==> src/rtl/data_bus_bridge.sv <==
// ---------------------------------------------------------------------------
// data_bus_bridge
// Connects the M stage of the pipeline to a request/acknowledge memory bus.
// A load or store in M raises a bus request. The pipeline is stalled until
// the slave completes the access. Load data is kept in a register so that the
// M stage can consume it in the DONE state.
//
// Parameters
//   KSEG_MAP       1: kseg0/kseg1 virtual addresses (top bits 100/101) are
//                  mapped to physical addresses by clearing bits [31:29]
//
// Ports
//   i_clk          rising-edge clock
//   i_rst          synchronous active-high reset
//   i_mem_en       M-stage instruction is a load or store
//   i_mem_wen[3:0] byte write strobes, 0000 = load (big-endian lanes)
//   i_mem_addr     byte address from the ALU
//   i_mem_wdata    lane-replicated store data
//   i_pipe_advance M stage moves on this cycle
//   o_mem_rdata    registered load data returned to M
//   o_stall_mem    stall request to the hazard unit
//   o_bus_req      request valid
//   o_bus_wr       1 = write, 0 = read
//   o_bus_wstrb    byte strobes
//   o_bus_addr     word-aligned physical address
//   o_bus_wdata    write data
//   i_bus_addr_ok  slave accepts the request this cycle
//   i_bus_data_ok  slave completes the access this cycle
//   i_bus_rdata    read data, valid with i_bus_data_ok
// ---------------------------------------------------------------------------
module data_bus_bridge #(
    parameter int KSEG_MAP = 1
) (
    input  logic        i_clk,
    input  logic        i_rst,
    input  logic        i_mem_en,
    input  logic [3:0]  i_mem_wen,
    input  logic [31:0] i_mem_addr,
    input  logic [31:0] i_mem_wdata,
    input  logic        i_pipe_advance,
    output logic [31:0] o_mem_rdata,
    output logic        o_stall_mem,
    output logic        o_bus_req,
    output logic        o_bus_wr,
    output logic [3:0]  o_bus_wstrb,
    output logic [31:0] o_bus_addr,
    output logic [31:0] o_bus_wdata,
    input  logic        i_bus_addr_ok,
    input  logic        i_bus_data_ok,
    input  logic [31:0] i_bus_rdata
);

    typedef enum logic [1:0] {
        ST_IDLE = 2'd0,
        ST_REQ  = 2'd1,
        ST_WAIT = 2'd2,
        ST_DONE = 2'd3
    } state_t;

    state_t      r_state;
    state_t      w_next_state;

    // Request fields captured when a request leaves IDLE. The address is
    // stored already mapped and word-aligned.
    logic        r_wr;
    logic [3:0]  r_wstrb;
    logic [31:0] r_addr;
    logic [31:0] r_wdata;
    logic [31:0] r_mem_rdata;

    logic        w_wr_in;
    logic [31:0] w_phys_addr;
    logic        w_rd_capture;
    logic        w_latch;

    // Virtual to physical translation. The low two bits are always forced to
    // zero because the bus is word addressed and the strobes select the bytes.
    function automatic logic [31:0] phys_addr(input logic [31:0] vaddr);
        logic [31:0] pa;
        pa = {vaddr[31:2], 2'b00};
        if ((KSEG_MAP != 0) && ((vaddr[31:29] == 3'b100) || (vaddr[31:29] == 3'b101))) begin
            pa[31:29] = 3'b000;
        end else begin
            pa[31:29] = vaddr[31:29];
        end
        return pa;
    endfunction

    assign w_wr_in     = |i_mem_wen;
    assign w_phys_addr = phys_addr(i_mem_addr);
    assign w_latch     = (r_state == ST_IDLE) && i_mem_en;
    assign o_mem_rdata = r_mem_rdata;

    // State register
    always_ff @(posedge i_clk) begin
        if (i_rst) begin
            r_state <= ST_IDLE;
        end else begin
            r_state <= w_next_state;
        end
    end

    // Next-state logic; mem_en is only looked at in IDLE
    always_comb begin
        w_next_state = r_state;
        case (r_state)
            ST_IDLE: begin
                if (i_mem_en) begin
                    if (!i_bus_addr_ok) begin
                        w_next_state = ST_REQ;
                    end else if (i_bus_data_ok) begin
                        w_next_state = ST_DONE;
                    end else begin
                        w_next_state = ST_WAIT;
                    end
                end else begin
                    w_next_state = ST_IDLE;
                end
            end
            ST_REQ: begin
                if (i_bus_addr_ok) begin
                    if (i_bus_data_ok) begin
                        w_next_state = ST_DONE;
                    end else begin
                        w_next_state = ST_WAIT;
                    end
                end else begin
                    w_next_state = ST_REQ;
                end
            end
            ST_WAIT: begin
                if (i_bus_data_ok) begin
                    w_next_state = ST_DONE;
                end else begin
                    w_next_state = ST_WAIT;
                end
            end
            ST_DONE: begin
                if (i_pipe_advance) begin
                    w_next_state = ST_IDLE;
                end else begin
                    w_next_state = ST_DONE;
                end
            end
            default: begin
                w_next_state = ST_IDLE;
            end
        endcase
    end

    // Bus outputs and read-capture strobe. In IDLE the request is driven
    // straight from the pipeline so that a same-cycle accept is possible.
    always_comb begin
        o_bus_req    = 1'b0;
        o_bus_wr     = r_wr;
        o_bus_wstrb  = r_wstrb;
        o_bus_addr   = r_addr;
        o_bus_wdata  = r_wdata;
        w_rd_capture = 1'b0;
        case (r_state)
            ST_IDLE: begin
                o_bus_req    = i_mem_en & ~i_rst;
                o_bus_wr     = w_wr_in;
                o_bus_wstrb  = i_mem_wen;
                o_bus_addr   = w_phys_addr;
                o_bus_wdata  = i_mem_wdata;
                w_rd_capture = i_mem_en & i_bus_addr_ok & i_bus_data_ok & ~w_wr_in;
            end
            ST_REQ: begin
                o_bus_req    = ~i_rst;
                w_rd_capture = i_bus_addr_ok & i_bus_data_ok & ~r_wr;
            end
            ST_WAIT: begin
                o_bus_req    = 1'b0;
                w_rd_capture = i_bus_data_ok & ~r_wr;
            end
            ST_DONE: begin
                o_bus_req    = 1'b0;
                w_rd_capture = 1'b0;
            end
            default: begin
                o_bus_req    = 1'b0;
                w_rd_capture = 1'b0;
            end
        endcase
        // Reset must also release the pipeline immediately.
        o_stall_mem = i_mem_en & (r_state != ST_DONE) & ~i_rst;
    end

    // Request field latch, loaded whenever a request leaves IDLE
    always_ff @(posedge i_clk) begin
        if (i_rst) begin
            r_wr    <= 1'b0;
            r_wstrb <= 4'b0000;
            r_addr  <= 32'h0000_0000;
            r_wdata <= 32'h0000_0000;
        end else if (w_latch) begin
            r_wr    <= w_wr_in;
            r_wstrb <= i_mem_wen;
            r_addr  <= w_phys_addr;
            r_wdata <= i_mem_wdata;
        end else begin
            r_wr    <= r_wr;
            r_wstrb <= r_wstrb;
            r_addr  <= r_addr;
            r_wdata <= r_wdata;
        end
    end

    // Load data register; writes and stray data_ok leave it untouched
    always_ff @(posedge i_clk) begin
        if (i_rst) begin
            r_mem_rdata <= 32'h0000_0000;
        end else if (w_rd_capture) begin
            r_mem_rdata <= i_bus_rdata;
        end else begin
            r_mem_rdata <= r_mem_rdata;
        end
    end

endmodule

==> config.mk <==
export PLATFORM = asap7
export DESIGN_NAME = data_bus_bridge
export DESIGN_NICKNAME = d
export VERILOG_FILES = /design/src/rtl/data_bus_bridge.sv
export SDC_FILE = /design/constraint.sdc
export NUM_CORES = 1
export LEC_CHECK = 0
export BUFFER_PORTS_ARGS = -buffer_cell BUFx3_ASAP7_75t_R
export CAP_MARGIN = 5
export CELL_PAD_IN_SITES_DETAIL_PLACEMENT = 1
export CELL_PAD_IN_SITES_GLOBAL_PLACEMENT = 2
export CORE_MARGIN = 1
export CORE_UTILIZATION = 31
export CORNER = WC
export CTS_BUF_LIST = BUFx16f_ASAP7_75t_R
export CTS_CLUSTER_SIZE = 8
export DETAILED_ROUTE_END_ITERATION = 8
export PLACE_DENSITY_LB_ADDON = 0.12
export SYNTH_ARGS = -nofsm -noshare
export SYNTH_HDL_FRONTEND = slang
export SYNTH_SLANG_ARGS = --single-unit
export TNS_END_PERCENT = 1
==> constraint.sdc <==
# times in ps, capacitances in fF
create_clock -name i_clk -period 450 [get_ports i_clk]
set_input_delay 112.5 -clock i_clk [delete_from_list [all_inputs] [get_ports i_clk]]
set_output_delay 112.5 -clock i_clk [all_outputs]
set_load 10 [all_outputs]
* Word level (Yosys, flattened, before mapping)
Cells that the tools add are included.
Operators by class: eq/ne operators 6, shifts and indexed selects 0, muxes and demuxes 12, $add $sub $neg 0, bitwise logic cells 12, multiply operators 0, reductions and logical operators 5, divide/modulo/power cells 0, $lt $le $gt $ge 0
Operators by type and width (count):
- $mux 32 | 2
- $and 1x1->1 | 9
- $pmux 2 s4 | 1
- $eq 3x3->1 const B | 2
- $mux 2 | 3
- $eq 2x2->1 const B | 2
- $mux 4 | 1
- $pmux 1 s4 | 1
- $reduce_or 4->1 | 1
- $mux 3 | 1
- $not 1->1 | 3
- $pmux 1 s3 | 1
- $eq 2x1->1 const B | 1
- $logic_not 2->1 | 1
- $mux 1 | 2
- $ne 2x2->1 const B | 1
- $reduce_or 2->1 | 1
- $logic_and 1x1->1 | 1
- $logic_or 1x1->1 | 1
Word-level totals: memory bits (read-only) 0, bits in writable memories 0, memories 0, output and inout bits 103, register bits 101, bits in latches 0, input bits 106

* Logic depth before layout (Yosys ltp)
depth in word-level cells 4, mapped depth 8, depth with buffers taken out 5

* Least setup slack after synthesis
No wires, ideal clock.
kind input to output, from input i_rst, to output o_bus_req, arrival time 356.9 ps, stages on the path 4, path slack -19.4 ps, path buffers 2, cells stage by stage INVx1 -> BUFx2 -> BUFx2 -> AND3x1
On the way: cells in the longest elaborated chain, start to end 3
Ends and longest elaborated chain:
- from (decl) | RTL line 35 | input logic i_rst,
- $not 1->1 (*) | RTL line 162, 170
- $and 1x1->1 | RTL line 162 | o_bus_req = i_mem_en & ~i_rst;
- $pmux 1 s3 (*) | RTL line 160 | case (r_state)
- to (decl) | RTL line 43 | output logic o_bus_req,
Every way passes the cells marked *; elsewhere a longest branch is shown, timed or not.

* Worst setup path after layout
from register r_state[1], to output o_bus_wdata[6]
On the way: cells in the longest elaborated chain, start to end 2
Ends and longest elaborated chain:
- from (decl) | RTL line 60 | state_t r_state;
- from (signal assigned) | RTL line 99 | r_state <= w_next_state;
- $logic_not 2->1 | RTL line 160
- $mux 32 | RTL line 160
- to (decl) | RTL line 47 | output logic [31:0] o_bus_wdata,
No other way between the ends.

==> results by group <==
Die
  – # rows: 58
  – Die area: 319 µm²
  – Die height: 17.9 µm
  – IO Pins: 209
  – Starting Density: 31.5%
  – Die W: 17.9 µm
  – Core Region: 248 µm²

Placed design
  – Setup WS pre-CTS: 3.75 ps
  – Port bufs: 204
  – DP Wirelength: 1.39 mm
  – Placer Congestion: 0.516
  – Cell Area, Placed: 92.9 µm²

Yosys
  – Synthesized area per cell: 0.120 µm²
  – Sequential-to-total area share from yosys stat: 37.7%
  – Yosys cell types: 19
  – Simple-Gate Fraction of Synth Area: 24.5%
  – Xor and xnor area share after synthesis: 0%
  – Largest cells by area after synthesis: DFFHQNx1 (38%), NAND2x1 (15%), BUFx2 (11%)
  – Largest family of logic cells by synthesized area: simple AND/OR/NAND/NOR gates
  – Area leader, netlist: DFFHQNx1
  – Post-synthesis adder-cell area fraction: 0%
  – Area fraction in compound gates after synthesis: 23.8%
  – Post-Syn Instances: 649
  – Yosys top cell area share: 37.7%
  – Yosys reg bits: 101
  – Yosys warns: 1
  – Post-Syn Area: 78.1 µm²

Timing
  – Worst hold margin: 94.7 ps
  – Final slew viol count: 0
  – Fin crit share: 104%
  – RSZ-0062 raised after global routing: true
  – Slew margin rel.: 39.8%
  – Count of final setup violators: 68
  – Fmax: 2150 MHz
  – Worst Clk Skew: 3.91 ps
  – Period minus WS final: 466 ps
  – Final Hold Fails: 0
  – Slew @ Worst Pin: 193 ps
  – Final WS setup: -16.2 ps

Job
  – Maxcap violations: 0

Layout
  – Fraction of layout cells with a size suffix above 1: 58.5%
  – Design area: 103 µm²
  – Fin nets: 882
  – Antenna Cells: 0
  – Layout area overhead: 31.5%
  – Final core occ: 41.4%

Route
  – DR WL/cell: 2.19 µm
  – Drc violations: 0
  – Number of vias per cell: 6.55
  – Routed Antenna Nets: 0
  – First-pass DRT Iterations: 3
  – WL final: 1.97 mm
  – Iter 0 DRT Violations: 71
  – Vias post-DR: 5871

Power
  – Power per Cell Area: 7880 mW/mm²
  – Tot Pwr: 0.000809 W
  – Peak supply drop: 2480 µV
  – Static Leakage: 1410 nW

Critical path
  – Worst setup startpoint: r_state[1]
  – Startpoint Class: flop
  – Max Fanout on Critical Path: 14
  – Worst R2R Path Depth: 7
  – R2R setup slack: 24 ps
  – Critical path endpoint category: output pin
  – Crit Path Class: flop to output pin
  – Req. time, crit path: 338 ps
  – Worst reg2reg endpoint: r_wdata[26]
  – Critical path data arrival time: 354 ps
  – R2R Path Start: r_state[0]

Worst hold path
  – Hold depth: 2
  – Worst Hold Path EP: r_wdata[8]
  – Worst hold path type: input pin to flop
  – Hold Startpoint: i_mem_wdata[8]

CTS
  – Clock-pin transition on the worst setup and hold timing paths: 19 ps
  – Clock Latency Late Sink: 66 ps
  – Clock Tree Root: BUFx16f
  – Hold buffers post-CTS: 0
  – Number of CTS-inserted buffers: 9
  – CTS tree: built
  – H-tree Lvls: 3
  – Clock sinks: 101
  – Max clock buf depth: 2

Status
  – Outcome: complete, but fails checks
  – Failing checks: negative setup slack

Global routing
  – Largest net degree at the start of global routing: 78
  – Global route overflow: 0
  – First-pass GRT wire length: 3.09 mm
  – GRT Util Overall: 7.45%
  – Vias in the first global route: 6156
[placed cells by master, fill, tap and decap left out, types with 3 or more instances in the layout]
| cell type | n |
|---|---|
| AND2x2 | 33 |
| AND4x1 | 33 |
| AO21x1 | 5 |
| AO21x2 | 30 |
| BUFx12f | 7 |
| BUFx16f | 10 |
| BUFx2 | 5 |
| BUFx3 | 141 |
| BUFx4f | 4 |
| BUFx5 | 3 |
| BUFx6f | 77 |
| DFFHQNx1 | 101 |
| INVx1 | 42 |
| NAND2x1 | 136 |
| NAND2x2 | 3 |
| OA211x2 | 69 |
| OA21x2 | 69 |
[worst max-delay path, cell delays in order (launching register included)]
cell,delay (ps)
DFFHQNx1,91
NAND2x2,27
BUFx6f,38
BUFx12f,34
NAND2x1,18
OA21x2,37
BUFx6f,34
[power breakdown]
part | internal [W] | switching [W] | total, W
registers | 0.000237 | 0.0000131 | 0.000251
logic | 0.000154 | 0.000199 | 0.000354
clock network | 0.000122 | 0.0000821 | 0.000204
[cells in the mapped netlist (all sizes together)]
master,n
AND2,33
AND3,3
AND4,33
AO21,35
BUF,122
DFFHQN,101
INV,40
NAND2,139
OA21,69
OA211,69
OR2,1
OR3,1
OR4,2
TIELO,1
[per-layer routing]
metal  vias up  wire [µm]  global-route usage [%]
M7           -          0                       0
M5           0        126                    3.54
M6           0          0                       0
M4         126        154                    3.02
M2        3117        786                    15.8
M1        2355          -                       -
M3         273        898                    14.3
[worst max-delay path by stage]
stage               cells past startpoint         endpoint  slack (ps)
floorplan                               5   o_bus_addr[20]          -6
global placement                        5   o_bus_addr[14]           7
detailed placement                      5   o_bus_addr[25]           4
CTS                                     6  o_bus_wdata[11]         -19
global route                            6   o_bus_wdata[1]         -30
finish                                  6   o_bus_wdata[6]         -16
[final cells by class]
cell class | count | area (µm²)
Fill cell | 1476 | 145
Timing Repair Buffer | 237 | 26.6
Tie cell | 2 | 0.0875
Multi-Input combinational cell | 385 | 37.8
Clock buffer | 10 | 3.21
Inverter | 40 | 1.79
Tap cell | 116 | 3.38
Clock inverter | 6 | 0.335
Sequential cell | 101 | 29.5
[flip-flops by register name (all words and copies together), names as in the netlist]
name and flops:
o_mem_rdata 32, r_addr 30, r_wr 1, r_wstrb 4, r_wdata 32, r_state 2
[through the flow]
stage | instances | TNS, ps
after global routing | 897 | -1741
after global placement | 872 | 0
after detailed placement | 872 | 0
after CTS | 897 | -1061
after floorplan | 650 | -64.0
final | 897 | -842
[repair_timing]
item | CTS | global route
setup endpoints to repair | 68 | 69
pin swaps | 2 | 0
gates cloned | 6 | 0
setup buffers | 3 | 0
resized for setup | 161 | 1
[cells by family after synthesis]
family / count (synthesis)
other: 1
DFF: 101
AOI/OAI and AO/OA: 173
and+or+nand+nor: 212
buffers and inverters: 162
Power figures use the tool's default switching activity.
